===== src/rtl/multdiv_unit.sv =====
// multdiv_unit: iterative signed multiply (radix-2 Booth) and divide (restoring).
// Define MULTDIV_DIV_EN to build the divider; otherwise any divide request
// completes immediately with result = 0 and exception = 1.
module multdiv_unit #(
  parameter int unsigned WIDTH = 32,
  parameter int unsigned CNT_W = 6
) (
  input  logic             clk,
  input  logic             clr_n,
  input  logic             start_mult,
  input  logic             start_div,
  input  logic [WIDTH-1:0] operand_a,
  input  logic [WIDTH-1:0] operand_b,
  output logic [WIDTH-1:0] result,
  output logic             exception,
  output logic             result_rdy,
  output logic             busy
);

  localparam int unsigned ACC_W = 2 * WIDTH + 1;

  typedef enum logic [1:0] {IDLE, MULT, DIV, DONE} state_t;

  state_t           state, state_nxt;
  logic [CNT_W-1:0] cnt, cnt_nxt;
  logic [ACC_W-1:0] acc, acc_nxt;      // {hi, lo, q-1} for multiply; {rem, quotient} for divide
  logic [WIDTH-1:0] mcand, mcand_nxt;  // multiplicand, or divisor magnitude
  logic             div_zero, div_zero_nxt;
  logic [WIDTH-1:0] result_nxt;
  logic             exception_nxt, result_rdy_nxt, busy_nxt;

  logic [WIDTH:0]     booth_sum;
  logic [2*WIDTH-1:0] product;
  logic               prod_ovf;

`ifdef MULTDIV_DIV_EN
  logic             op_div, op_div_nxt;
  logic             neg_q, neg_q_nxt;
  logic [WIDTH:0]   div_shift, div_rem;
  logic             div_ge;
  logic [WIDTH-1:0] a_mag, b_mag;

  // Restoring divide step plus operand magnitudes for the start load
  always_comb begin
    div_shift = {acc[2*WIDTH-1:WIDTH], acc[WIDTH-1]};
    div_ge    = (div_shift >= {1'b0, mcand});
    div_rem   = div_ge ? (div_shift - {1'b0, mcand}) : div_shift;
    a_mag     = operand_a[WIDTH-1] ? ((~operand_a) + WIDTH'(1)) : operand_a;
    b_mag     = operand_b[WIDTH-1] ? ((~operand_b) + WIDTH'(1)) : operand_b;
  end
`endif

  // Booth add/subtract into the upper half with one bit of headroom, then product overflow
  always_comb begin
    booth_sum = {acc[ACC_W-1], acc[ACC_W-1:WIDTH+1]};
    case (acc[1:0])
      2'b01:   booth_sum = {acc[ACC_W-1], acc[ACC_W-1:WIDTH+1]} + {mcand[WIDTH-1], mcand};
      2'b10:   booth_sum = {acc[ACC_W-1], acc[ACC_W-1:WIDTH+1]} - {mcand[WIDTH-1], mcand};
      default: ;
    endcase
    product  = acc[ACC_W-1:1];
    prod_ovf = ~((&product[2*WIDTH-1:WIDTH-1]) | ~(|product[2*WIDTH-1:WIDTH-1]));
  end

  // Next-state, datapath and output logic; a start request overrides any state
  always_comb begin
    state_nxt     = state;
    cnt_nxt       = cnt;
    acc_nxt       = acc;
    mcand_nxt     = mcand;
    div_zero_nxt  = div_zero;
    result_nxt    = result;
    exception_nxt = exception;
`ifdef MULTDIV_DIV_EN
    op_div_nxt    = op_div;
    neg_q_nxt     = neg_q;
`endif

    case (state)
      MULT: begin
        acc_nxt = {booth_sum, acc[WIDTH:1]};
        cnt_nxt = cnt + CNT_W'(1);
        if (cnt == CNT_W'(WIDTH - 1)) state_nxt = DONE;
      end
`ifdef MULTDIV_DIV_EN
      DIV: begin
        acc_nxt = {div_rem, acc[WIDTH-2:0], div_ge};
        cnt_nxt = cnt + CNT_W'(1);
        if (cnt == CNT_W'(WIDTH - 1)) state_nxt = DONE;
      end
`endif
      DONE: begin
        state_nxt = IDLE;
        if (div_zero) begin
          result_nxt    = '0;
          exception_nxt = 1'b1;
`ifdef MULTDIV_DIV_EN
        end else if (op_div) begin
          result_nxt    = neg_q ? ((~acc[WIDTH-1:0]) + WIDTH'(1)) : acc[WIDTH-1:0];
          exception_nxt = ~neg_q & acc[WIDTH-1];
`endif
        end else begin
          result_nxt    = product[WIDTH-1:0];
          exception_nxt = prod_ovf;
        end
      end
      default: ;
    endcase

    if (start_mult) begin
      state_nxt    = MULT;
      cnt_nxt      = '0;
      acc_nxt      = {WIDTH'(0), operand_b, 1'b0};
      mcand_nxt    = operand_a;
      div_zero_nxt = 1'b0;
`ifdef MULTDIV_DIV_EN
      op_div_nxt   = 1'b0;
`endif
    end else if (start_div) begin
      cnt_nxt = '0;
`ifdef MULTDIV_DIV_EN
      op_div_nxt   = 1'b1;
      neg_q_nxt    = operand_a[WIDTH-1] ^ operand_b[WIDTH-1];
      mcand_nxt    = b_mag;
      acc_nxt      = {(WIDTH + 1)'(0), a_mag};
      div_zero_nxt = (operand_b == '0);
      state_nxt    = (operand_b == '0) ? DONE : DIV;
`else
      div_zero_nxt = 1'b1;
      state_nxt    = DONE;
`endif
    end

    result_rdy_nxt = (state == DONE);
    busy_nxt       = (state_nxt != IDLE);
  end

  // State and output registers
  always_ff @(posedge clk or negedge clr_n) begin
    if (!clr_n) begin
      state      <= IDLE;
      cnt        <= '0;
      acc        <= '0;
      mcand      <= '0;
      div_zero   <= 1'b0;
      result     <= '0;
      exception  <= 1'b0;
      result_rdy <= 1'b0;
      busy       <= 1'b0;
`ifdef MULTDIV_DIV_EN
      op_div     <= 1'b0;
      neg_q      <= 1'b0;
`endif
    end else begin
      state      <= state_nxt;
      cnt        <= cnt_nxt;
      acc        <= acc_nxt;
      mcand      <= mcand_nxt;
      div_zero   <= div_zero_nxt;
      result     <= result_nxt;
      exception  <= exception_nxt;
      result_rdy <= result_rdy_nxt;
      busy       <= busy_nxt;
`ifdef MULTDIV_DIV_EN
      op_div     <= op_div_nxt;
      neg_q      <= neg_q_nxt;
`endif
    end
  end

endmodule


===== config.mk =====
export PLATFORM = asap7
export DESIGN_NAME = multdiv_unit
export DESIGN_NICKNAME = d
export VERILOG_FILES = /design/src/rtl/multdiv_unit.sv
export SDC_FILE = /design/constraint.sdc
export NUM_CORES = 1
export LEC_CHECK = 0
export BUFFER_PORTS_ARGS = -buffer_cell BUFx2_ASAP7_75t_R
export CAP_MARGIN = 20
export CORE_MARGIN = 1
export CORE_UTILIZATION = 35
export CORNER = BC
export DETAILED_ROUTE_END_ITERATION = 10
export PLACE_DENSITY_LB_ADDON = 0.25
export REMOVE_ABC_BUFFERS = 1
export SLEW_MARGIN = 30
export SYNTH_ARGS = -nofsm -noshare
export SYNTH_HDL_FRONTEND = slang
export SYNTH_SLANG_ARGS = --single-unit

===== constraint.sdc =====
# times in ps, capacitances in fF
create_clock -name clk -period 515 [get_ports clk]
set_clock_uncertainty 5 [all_clocks]
set_input_delay 103 -clock clk [delete_from_list [all_inputs] [get_ports clk]]
set_output_delay 103 -clock clk [all_outputs]
set_load 2 [all_outputs]

# After elaboration in Yosys (flattened, before gate mapping)
# Index checks and enable logic that the tools add are counted.
# word_totals
mem_bits_rw	0
latch_bits	0
register_bits	141
mem_count	0
elab_cells	43
rom_bits	0
# op_classes
n_div	0
n_eq_ne	5
reduce_logical	8
n_mul	0
shifts	0
n_lt_le_gt_ge	0
bitwise	3
addsub	3
muxes	14
# ops
op	n
two-way mux 65 bit	2
case mux 33 bit (2 select lines)	1
adder 32 x 32 -> 33 bit	1
AND reduction 33 bit	1
OR reduction 33 bit	1
subtractor 32 x 32 -> 33 bit	1
two-way mux 32 bit	1
two-way mux 6 bit	3
adder 6 x 1 -> 6 bit, second input constant	1
equality test 6 x 5 -> 1 bit, second input constant	1
two-way mux 2 bit	3
nonzero test 2 bit	3
nonzero test 3 bit	2
equality test 2 x 1 -> 1 bit, second input constant	2
equality test 2 bit, second input constant	2
case mux 2 bit (2 select lines)	1
two-way mux 1 bit	3
inverter 1 bit	2
AND reduction 2 bit	1
bitwise OR 1 bit	1

# Depth between registers and ports, before layout
# Gate-level depths: netlist of run 1.
# logic_depth
ltp_word	6
mapped_depth	16
mapped_depth_nobuf	14

# Worst setup path before layout of run 1
# OpenSTA, ideal clock, no wires.
# synth_timing
path_kind	register -> register
start	register acc[1]
end	register acc[61]
stages_incl_launch_ff	17
arrival_ps	361.6
path_slack_ps	133.6
cell_sequence	DFFASRHQNx1 INVx1 BUFx2 BUFx2 AO21x1 XOR2x2 FAx1 FAx1 MAJx2 AOI21x1 AO31x2 AO211x2 AO221x1 NAND2x1 OA211x2 NAND3x1 AND3x2
# synth_between
elab_chain_cells	4
word_cells_on_any_way	5
cone_classes	2 x eq/ne; 3 x mux
# synth_rtl
item	line_no	rtl
start, declared	26	logic [ACC_W-1:0] acc, acc_nxt;
start signal, assigned	157	acc <= acc_nxt;
equality test 2 bit / equality test 2 x 1 -> 1 bit (equally long branches)	56	case (acc[1:0])
case mux 33 bit (2 select lines) (*)	56	
two-way mux 65 bit (*)	79	case (state)
two-way mux 65 bit (*)	110	if (start_mult) begin
# Every way passes the cells marked *; elsewhere a longest branch is shown, timed or not. The select of a mux whose other input is x is not followed.
# A chain may end at the register's enable or synchronous reset.

# Final worst setup path of run 1
# layout_timing
start	register acc[0]
end	register acc[61]
# Same word-level chain as after synthesis.

==> metrics list, run 1 <==
- The flow ran to the end, and the final reports show no timing, DRC or antenna violations.
* Instance count of the mapped netlist: 1160
* CP required: 559 ps
- Worst-path cell chain: BUFx3 -> AND2x2 -> OR2x2 -> OA211x2 -> AND4x1 -> AND4x1 -> AO211x2 -> AO221x1 -> NAND2x1 -> OA211x2 -> NAND3x1 -> AND3x2
- Total negative slack: 0 ps
- Max-cap violations in this run came to 0.
* Summed area of non-filler cells in the final layout: 173 um^2
- Input and output buffers added on the ports amount to slightly above 100.
- The number of gates resized after CTS was 0.
- Internal power comes to 1.07 mW.
- Number of fill cells in the layout: 2236
- Worst Path Buf+Inv: 1
- Achievable Freq: 2.38 GHz
- For this run, the detailed router's first-pass iteration total came to 4.
- Mapped cell area: approximately 150 um^2
- Setup repair after global routing left no endpoint under its margin.
* Die area: ~530 um^2
- Crit path kind: reg -> reg
- In the finished design, the share of the clock period the worst path needs comes to just over 80%.
* Number of global-route vias before repair: 10522
- TritonCTS built the clock tree.
* Vias/cell: 7.59
- Category of cells accounting for the largest share of critical-path delay: simple AND/OR/NAND/NOR gates
* Cell at the root of the clock tree: BUFx4
* Global router's overall resource usage: 8.35%
- Worst-case hold slack: between 30 and 40 ps
- Detailed placement finished with a half-perimeter wire length of approximately 2600 um.
* Maximum number of pins on one net before global-route repair: around 110
- The routed design has 3650 um of wire.
- Fraction of the core area covered by cells at the end of the flow: 39.7%
- Buffers inserted during clock tree synthesis total 17.
- Top fanout value on the critical path: 24
- Summed over all cells, the static leakage comes to 91.6 nW.
* Max Buffers Root-to-Sink: 2
- Counting distinct cell types in the post-synthesis netlist gives 48.
- For this run, the number of Yosys warnings is 1.
- Proportion of netlist area held by the largest area contributor: roughly 35%
- Across the VDD grid, the largest voltage drop is 2780 uV.
* Delay of the slowest cell on the worst path: 72 ps
* Detail Route M4 WL: about 200 um
- Register area share after synthesis: about a third
- Ratio of cells with drive above 1 in the final layout: 33.6%
- The routed layout has 11483 vias.
- Core area: around 440 um^2
* Growth of design area from synthesis to finish: 11.8%
- The clock network accounts for 23.8% of the total power.
- Setup violations remaining at the end of the flow were counted as 0.
- STA classifies the critical path endpoint as a flop.
- Remaining design rule violation count: 0
- Counting flops and latches in the post-synthesis netlist gives between 100 and 150.
- The repair_antennas step left the layout with diodes totalling 0.
* Largest cells by area after synthesis: DFFASRHQNx1, AO21x1, XNOR2x2
* Mean routed wirelength per cell: 2.41 um
* Power density over cell area: 10100 nW/um^2
- In this run the core area contains 77 standard-cell rows.
* Number of levels the H-tree was split into: 4
- Global-route wire length before repair: approximately 5700 um
- Counting flops with an async set or reset pin after synthesis yields a share of 100%.
* Class of the tightest hold or removal check: reg -> reg
- Final GP Congestion: 0.574
- For this design the top-level I/O count stands at 103.
- Instance area at placement: ~170 um^2
* Mean area per synthesized cell: 0.133 um^2
* NumNets Final: between 1000 and 1500
- The total overflow left after global routing is 0.
* Biggest area consumer among synthesized cells: DFFASRHQNx1
* M3 wire length: 1850 um
- Once detail routing completed, the nets flagged for antenna violations numbered 0.
* Top_reg_cell synth: DFFASRHQNx1
- Die Ht: 23.0 um
* Non-filler cells, final: 1513
- Data on the critical path arrives at its endpoint at 464 ps.
* Number of hold buffers added after CTS: 0
- The final count of hold timing violations was 0.
- Wire length on M2: between 1500 and 2000 um
- STA classifies the critical path startpoint as a flop.
* Switching portion of total power: around two fifths
* Critical-path cell with the highest stage delay: DFFASRHQNx1
- Number of instances in the placed design: 1481
- Sw power: 0.675 mW
- Combinational cells account for 48.6% of the total power.
* Post-CTS setup repair buffer count: 0
- At the pin with the least slew margin, the transition time is between 150 and 200 ps.
- Measured against its own limit, the worst slew margin works out to 43.6%.
- The worst path in the final design needs a cycle of roughly 420 ps, including I/O delays and setup.
- Fraction of power consumed by sequential logic: 27.6%
- Starting density of the core: 35.5%
- The max-slew violation total from the final report came to 0.
- The die is 23.0 um wide.
* Num Clock Sinks: between 100 and 150
- Clock-pin slew on the worst setup and hold paths: 13 ps
- Worst skew pair latency: around 67 ps
- In this run, the number of DRC markers left after iteration 0 of detailed routing was 262.
power by group through the flow:
stage	logic [mW]	clock network, mW	registers, mW
after floorplan	0.731	0	0.474
after global placement	0.844	0	0.489
after detailed placement	0.847	0	0.490
after CTS	0.849	0.423	0.483
after global routing	0.886	0.436	0.488
final	0.849	0.417	0.483
metrics by stage:
stage	setup slack, ps	power, mW
after floorplan	95.8	1.20
after global placement	108	1.33
after detailed placement	105	1.34
after CTS	101	1.75
after global routing	87.5	1.81
final	94.9	1.75
state kept, by name, indices dropped and copies added (netlist names), 2 cells and up:
name	count
mcand	32
cnt	6
result	32
acc	65
state	2
cell type report:
| type | count | area (um^2) | area share [%] |
|---|---|---|---|
| clock buffers | 21 | 4.02 | 2.33 |
| inverters | 108 | 4.72 | 2.74 |
| tie cells | 141 | 6.17 | 3.57 |
| flip-flops and latches | 141 | 53.5 | 30.9 |
| repair buffers | 114 | 8.91 | 5.16 |
| clock inverters | 10 | 1.18 | 0.684 |
| multi-input cells | 824 | 89.8 | 52.0 |
| well taps | 154 | 4.49 | 2.60 |
cell usage in the layout (no fill, tap or decap), types with 19 or more instances in the layout:
cell and count:
AO21x1 170, DFFASRHQNx1 141, TIEHIx1 141, INVx1 108
BUFx2 102, AND2x2 63, OA211x2 61, AND3x1 61
XNOR2x2 60, NAND2x1 52, NOR2x1 46, OA21x2 41
AND4x1 29, OR2x2 26, OR3x1 25, XOR2x2 24
OAI21x1 19
final timing paths:
path / from / end / cells after the start / slack [ps]
worst max-delay path: acc[0]$_DFFE_PN0P_ / acc[61]$_DFFE_PN0P_ / 12 / 95
worst min-delay path: result[24]$_DFFE_PN0P_ / result[24]$_DFFE_PN0P_ / 1 / 33
worst max register to register: acc[0]$_DFFE_PN0P_ / acc[61]$_DFFE_PN0P_ / 12 / 95
worst min register to register: result[24]$_DFFE_PN0P_ / result[24]$_DFFE_PN0P_ / 1 / 33
max in group asynchronous: clr_n / acc[27]$_DFFE_PN0P_ / 3 / 353
min in group asynchronous: clr_n / mcand[27]$_DFFE_PN0P_ / 1 / 36
cells in the mapped netlist, drive strengths merged, types with 10 or more instances:
master / count
OR4: 15
AO32: 18
DFFASRHQN: 141
MAJ: 17
OAI22: 10
BUF: 86
OAI21: 19
XNOR2: 61
OR2: 26
INV: 108
OR3: 25
AOI211: 16
NAND2: 52
AOI21: 13
OA21: 41
NOR2: 46
AND2: 63
XOR2: 26
OA211: 61
AO21: 172
AND4: 30
AND3: 62
kinds of logic after synthesis:
family / count (synthesis) / synth area share (%)
AO/OA/AOI/OAI: 379 / 26.9
AND/OR/NAND/NOR: 339 / 20.4
buffers and inverters: 194 / 7.28
flip-flops: 141 / 34.6
XOR/XNOR: 87 / 9.06
adder cells (fa/ha/maj): 19 / 1.71
other: 1 / 0.0283
layer usage:
metal | part of all wire [%] | global-route usage [%] | vias to the layer above
M3 | 51 | 17.2 | 514
M4 | 5.4 | 1.56 | 87
M1 | - | - | 4303
M2 | 41 | 19.6 | 6579
M5 | 2.6 | 2.27 | 0
M6 | 0 | 0 | 0
M7 | 0 | 0 | -
Note: power is estimated with default switching activity, not from simulation.
==> inputs of run 2 (changes only) <==
==> constraint.sdc (replaced) <==
# times in ps, capacitances in fF
create_clock -name clk -period 410 [get_ports clk]
set_clock_uncertainty 5 [all_clocks]
set_input_delay 82 -clock clk [delete_from_list [all_inputs] [get_ports clk]]
set_output_delay 82 -clock clk [all_outputs]
set_load 2 [all_outputs]
==> run 2 against run 1 <==
Compared with the run above: via count grew 0.99%; register-to-register slack lost 69 ps; fmax grew 9.3%; final area grew 1.2%; clock power grew 24%; worst setup slack lost 69 ps; critical path depth grew 1; critical path type unchanged; largest power group unchanged.
==> metrics list, run 2 (synthesis gave the netlist of run 1 again) <==
- Num Clock Sinks: 141 (unchanged)
- Register ranked first by flip-flop count: acc
* Number of inserted diodes: 0 (unchanged)
- STA classifies the critical path endpoint as a flop.
- GR Overflow Total: 0 (unchanged)
* Count of final hold-check violations: 0 (unchanged)
- The worst register-to-register path begins at mcand[2]$_DFFE_PN0P_.
* Cell at the root of the clock tree: BUFx4
- Mean routed wirelength per cell: 2.38 um (-1.5%)
* Category of the worst setup path launch point: flop
- The fill cell instance count of the final layout is 2265 (+1.3%).
- The depth of the most critical reg-to-reg path is 13 (+1).
* Crit path kind: reg -> reg
- Remaining design rule violation count: 0 (unchanged)
- The slew at the pin closest to its max-slew limit came to 179 ps (-1.03 ps).
- Endpoint of the most critical setup path: acc[58]$_DFFE_PN0P_
* CP required: 463 ps (-96 ps)
- The number of gates resized after cts was 0 (unchanged).
- The area used by sequential logic in the layout was 53.5 um^2 (unchanged).
- Multi-input gate area in the final layout: 89.8 um^2 (unchanged)
- Commonest non-fill, non-tap cell in the layout: AO21x1
- # rows: 77 (unchanged)
- Setup repair after global routing left no endpoint under its margin.
- Number of hold buffers added after CTS: 0 (unchanged)
* Post-Route WL: 3630 um (-0.47%)
- The placed wire-length estimate came to 2600 um (+0.17%).
- Antenna-violating nets left: 0 (unchanged)
- Growth of design area from synthesis to finish: 13.2%
- Clock tree from TritonCTS: built
* Detailed-route via count: 11597 (+0.99%)
- Run status: finished, final reports clean
- The clock insertion delay at the later pin of the skew report is 69 ps (+2 ps).
- The effective utilization at floorplan was 35.5% (unchanged).
* Global router's overall resource usage: 8.30% (-0.044 points)
- The flip-flop count of the largest register after layout was 65 (unchanged).
- The number of global-route vias before repair is 10630 (+1.0%).
* Final GP Congestion: 0.567 (-1.3%)
- The final setup violation count came to 0 (unchanged).
* Clock-pin slew on the worst setup and hold paths: 13 ps (about the same)
- Top Registers: acc x65, mcand x32, result x32
* Fraction of the core area covered by cells at the end of the flow: 40.1% (+0.49 points)
- Max-cap violations: 0 (unchanged)
* Crit path arrival time: 438 ps (-27 ps)
* Die area: 529 um^2 (unchanged)
- Leading cell types in the layout, fill and taps excluded: AO21x1, DFFASRHQNx1, TIEHIx1
- The placeable core area is 436 um^2 (unchanged).
- Reg-to-Reg End: acc[58]$_DFFE_PN0P_
* Power density over cell area: 12600 nW/um^2 (+24%)
* Die W: 23.0 um (unchanged)
- The deepest clock path buffer count is 2 (unchanged).
* Class of the tightest hold or removal check: in -> async
* Violation count after the first detailed-routing iteration: 312 (+19%)
- The net count reported at finish is 1432 (+1.1%).
- The placed cell count came to 1497 (+1.1%).
- The detail-routed via count per cell is 7.58 (about the same).
* Top fanout value on the critical path: 13 (-46%)
- Crit path from: mcand[2]$_DFFE_PN0P_
- The post-layout instance count excluding filler cells was 1529 (+1.1%).
* Number of levels the H-tree was split into: 4 (unchanged)
* Final count of pins violating max slew: 0 (unchanged)
- Global-route wire length before repair: 5640 um (-0.16%)
* Shortest clock period the worst path allows after layout: 384 ps (-35.8 ps)
- The worst ir drop on vdd was 3900 uV (+40%).
- The boundary pin count was 103 (unchanged).
* Ratio of cells with drive above 1 in the final layout: 34.4% (+0.77 points)
- The first-pass iteration count of the detailed router came to 4 (unchanged).
- The die outline height came to 23.0 um (unchanged).
- The upper clock frequency limit came to 2.60 GHz (+9.3%).
- Leakage Power: 92.5 nW (+0.97%)
- Maximum number of pins on one net before global-route repair: 107 (unchanged)
- Period utilization: 93.7% (+12 points)
* Num CTS Buffers: 17 (unchanged)
- The register-to-register setup slack was 26 ps (-69 ps).
- Post-CTS setup repair buffer count: 0 (unchanged)
- The max-slew headroom at the worst pin was 43.9% (+0.32 points).
- Count of buffers inserted at the top-level ports: 102 (unchanged)
[run 2: layout make-up]
class / count / share of cell area (%)
Clock inverter: 15 / 1.61
Sequential cell: 141 / 30.6
Tie cell: 141 / 3.53
Inverter: 108 / 2.70
Multi-Input combinational cell: 824 / 51.3
Clock buffer: 17 / 1.93
Tap cell: 154 / 2.57
Timing Repair Buffer: 129 / 5.75
[run 2: how the worst min path moves through the flow]
stage	from	to	cells past startpoint
finish	clr_n	mcand[27]$_DFFE_PN0P_	1
global route	operand_a[3]	mcand[3]$_DFFE_PN0P_	2
CTS	clr_n	mcand[30]$_DFFE_PN0P_	1
detailed placement	result[30]$_DFFE_PN0P_	result[30]$_DFFE_PN0P_	1
global placement	result[26]$_DFFE_PN0P_	result[26]$_DFFE_PN0P_	1
floorplan	result[24]$_DFFE_PN0P_	result[24]$_DFFE_PN0P_	1
[run 2: where the power goes]
part           switching (mW)  total, mW  internal (mW)  leakage, nW
Clock                   0.257      0.518          0.261         4.44
Combinational           0.513       1.08          0.571         72.2
Sequential              0.103      0.596          0.493         15.8
[run 2: stage by stage]
| step | setup WS [ps] | setup TNS [ps] | total power [mW] | instance area (um^2) | hold slack, ps |
|---|---|---|---|---|---|
| floorplan | -9.22 | -9.30 | 1.51 | 154 | 31.9 |
| global placement | 36.4 | 0 | 1.68 | 169 | 33.0 |
| detailed placement | 35.0 | 0 | 1.69 | 169 | 33.5 |
| CTS | 31.1 | 0 | 2.21 | 175 | 17.4 |
| global route | 17.3 | 0 | 2.28 | 175 | 13.2 |
| finish | 25.8 | 0 | 2.20 | 175 | 18.2 |
[run 2: critical path, cell delays in order, from the launching register on]
cell	delay [ps]
DFFASRHQNx1	43
AND4x2	42
BUFx3	29
AO32x2	27
XNOR2x2	27
OA21x2	20
AND5x2	29
AO21x2	22
AO21x2	18
AOI21x1	11
OA21x2	22
OR4x1	30
AO21x1	16
OA211x2	26
[run 2: routing by layer]
metal	routed length (um)	up-vias	track usage, %
M7	0	-	0
M6	0	0	0
M5	92	0	1.94
M4	243	91	1.89
M3	1860	605	17.3
M2	1440	6567	19.2
M1	-	4334	-
==> inputs of run 3 (changes only) <==
--- a/config.mk
+++ b/config.mk
@@ -5,12 +5,12 @@
 export SDC_FILE = /design/constraint.sdc
 export NUM_CORES = 1
 export LEC_CHECK = 0
-export BUFFER_PORTS_ARGS = -buffer_cell BUFx2_ASAP7_75t_R
 export CAP_MARGIN = 20
 export CORE_MARGIN = 1
 export CORE_UTILIZATION = 35
 export CORNER = BC
 export DETAILED_ROUTE_END_ITERATION = 10
+export DONT_BUFFER_PORTS = 1
 export PLACE_DENSITY_LB_ADDON = 0.25
 export REMOVE_ABC_BUFFERS = 1
 export SLEW_MARGIN = 30
==> constraint.sdc (replaced) <==
# times in ps, capacitances in fF
create_clock -name clk -period 410 [get_ports clk]
set_clock_uncertainty 5 [all_clocks]
set_input_delay 20.5 -clock clk [delete_from_list [all_inputs] [get_ports clk]]
set_output_delay 20.5 -clock clk [all_outputs]
set_load 2 [all_outputs]
==> run 3 against run 2 <==
Compared with the run above: clock-buffer cell count up 3; core utilization up 3.6 points; via count up 10%; cell count up 14%; largest power group unchanged; the run now ends with negative hold slack unresolved; fmax up 0.20%; register-to-register slack about the same; non-clock buffer count up 219; worst setup slack better by 0.78 ps; global-route usage up 0.68 points; clock power up 4.8%; combinational power up 6%; final area up 9.1%.
==> metrics list, run 3 (synthesis gave the netlist of run 1 again) <==
- Shortest clock period the worst path allows after layout: 383 ps (-0.780 ps)
* Die Ht: 23.0 um (unchanged)
- The checks that failed: negative hold slack.
- Global router's overall resource usage: 8.99% (+0.68 points)
* NumNets Final: 1651 (+15%)
* CP required: 452 ps (-11 ps)
- Post-Route WL: 3930 um (+8.2%)
- The initial DRC count is 340 (+9.0%).
- GR Overflow Total: 0 (unchanged)
* Run status: finished, violations left
* Total I/O pin count: 103 (unchanged)
- Wire length on M2: 1550 um (+8.1%)
- The max-slew headroom at the worst pin was 24.3% (-20 points).
* Register ranked first by flip-flop count: acc
- The max-slew violation total from the final report was 0 (unchanged).
* Number of inserted diodes: 0 (unchanged)
- The upper clock frequency limit is 2.61 GHz (+0.20%).
- The deepest clock path buffer count is 2 (unchanged).
* Detailed-route via count: 12760 (+10%)
- Storage element area: 53.5 um^2 (unchanged)
* Final GP Congestion: 0.568 (+0.26%)
* Category of the worst setup path launch point: flop
- Num Clock Sinks: 141 (unchanged)
* Worst skew pair latency: 66 ps (-4 ps)
- The wire length on M4 was 255 um (+4.9%).
- The critical path is of the reg -> reg type.
- Number of global-route vias before repair: 11676 (+9.8%)
- The final total negative setup slack was 0 ps (unchanged).
* Die area: 529 um^2 (unchanged)
* Core area: 436 um^2 (unchanged)
* Flip-flop count of the largest register, all copies and words added: 65 (unchanged)
* Clock tree from TritonCTS: built
- Ratio of cells with drive above 1 in the final layout: 43.4% (+9.0 points)
- The placed wire-length estimate came to 2560 um (-1.2%).
- Cell at the root of the clock tree: BUFx4
* First-pass iteration count of the detailed router: 4 (unchanged)
- # rows: 77 (unchanged)
- Growth of design area from synthesis to finish: 23.4%
- The maximum single-stage delay on the critical path is 56 ps (+13 ps).
- Starting density of the core: 35.5% (unchanged)
- The worst setup path is captured at a flop.
* Power density over cell area: 12000 nW/um^2 (-4.8%)
- The count of nets left with antenna violations after detail routing was 0 (unchanged).
- The worst ir drop on vdd was 3840 uV (-1.5%).
- The first-pass GRT wire length was 6110 um (+8.3%).
- The width of the die came to 23.0 um (unchanged).
- The library cell used most frequently in the layout, excluding fill and tap cells, is BUFx2.
- Class of the tightest hold or removal check: in -> async
- Top Registers: acc x65, mcand x32, result x32
- The number of buffers added on ports is 0 (-100%).
- The final setup violation count came to 0 (unchanged).
- Period utilization: 93.5% (-0.19 points)
* Leading cell types in the layout, fill and taps excluded: BUFx2, AO21x1, DFFASRHQNx1, TIEHIx1, INVx1
* M3 wire length: 2030 um (+9.3%)
- Crit path arrival time: 426 ps (-12 ps)
- The fill cell instance count of the final layout was 2226 (-1.7%).
- The routed length per placed instance came to 2.25 um (-5.3%).
* Post-CTS setup repair buffer count: 0 (unchanged)
- Clock-pin slew on the worst setup and hold paths: 14 ps (about the same)
- Number of instances in the placed design: 1394 (-6.9%)
- The H-tree depth was 4 (unchanged).
- The detail-routed via count per cell was 7.30 (-3.7%).
* Count of final hold-check violations: 1 (+1)
* Slew @ Worst Pin: 242 ps (+62.6 ps)
- The area of combinational cells with multiple inputs is 89.8 um^2 (unchanged).
- Setup repair after global routing left no endpoint under its margin.
* Leakage Power: 102 nW (+10%)
* Critical-path cell with the highest stage delay: DFFASRHQNx1
- Remaining design rule violation count: 0 (unchanged)
* Number of hold buffers added after CTS: 288 (+288)
- The post-layout instance count excluding filler cells was 1747 (+14%).
- The maximum number of pins on one net before global-route repair was 105 (-1.9%).
- The final-layout worst hold slack came to -1.00 ps (-19.2 ps).
- The number of buffers created by CTS came to 17 (unchanged).
- Max-cap violations: 0 (unchanged)
- Traced cell by cell, the critical path runs through AND4x1 -> AND5x1 -> AO32x1 -> XOR2x2 -> XOR2x2 -> AND4x1 -> AND4x1 -> AO21x1 -> AO21x1 -> XNOR2x2 -> AO21x1 -> AOI21x1.
- Top fanout value on the critical path: 6 (-7)
run 3: cell count changes in the layout (fill, tap and decap cells not counted), sizes merged:
cell	change
BUF	+222
CKINVDC	-2
INV	-2
run 3: per-stage QoR:
stage / setup WS (ps) / hold WS, ps / total power, mW / area (um^2) / util (%)
final: 26.5 / -1.00 / 2.28 / 191 / 43.8
after global routing: 16.4 / 1.68 / 2.37 / 191 / 43.8
after CTS: 30.0 / -28.5 / 2.28 / 188 / 43.2
after detailed placement: 34.8 / 6.51 / 1.63 / 161 / 37.0
after global placement: 38.0 / 6.81 / 1.63 / 161 / 37.0
after floorplan: -9.22 / -1.40 / 1.51 / 154 / -
run 3: metal layers:
| metal | global-route usage [%] | part of all wire, % |
|---|---|---|
| M7 | 0 | 0 |
| M6 | 0 | 0.025 |
| M5 | 1.81 | 2.2 |
| M4 | 1.81 | 6.5 |
| M3 | 19.2 | 52 |
| M2 | 20.8 | 40 |
run 3: power by group:
group          internal (mW)  leakage, nW  switching (mW)
clock                  0.296         4.74           0.247
sequential             0.494         15.8           0.103
combinational          0.614         81.5           0.529
run 3: worst paths after layout:
path                       cells past startpoint                   start                     end  slack, ps
max                                           12    mcand[7]$_DFFE_PN0P_     acc[59]$_DFFE_PN0P_         27
min                                            4                   clr_n   result[6]$_DFFE_PN0P_         -1
max reg2reg                                   12    mcand[7]$_DFFE_PN0P_     acc[59]$_DFFE_PN0P_         27
min reg2reg                                    1  result[24]$_DFFE_PN0P_  result[24]$_DFFE_PN0P_         33
max in group asynchronous                      5                   clr_n    mcand[6]$_DFFE_PN0P_        306
min in group clk                               5           operand_b[31]     acc[32]$_DFFE_PN0P_          5
run 3: cell type report:
type | count | share of cell area (%)
clock buffer | 20 | 2.10
clock inverter | 11 | 1.04
inverter | 108 | 2.48
multi-input combinational | 824 | 47.1
sequential | 141 | 28.0
tap | 154 | 2.35
tie | 141 | 3.23
timing repair buffer | 348 | 13.7
run 3: worst max-delay path: cells and delay by family, from the launching register on:
kind,cells,cell delay [ps]
AOI/OAI and AO/OA,5,83
xor gates and xnor gates,3,87
DFF,1,56
and+or+nand+nor,4,131
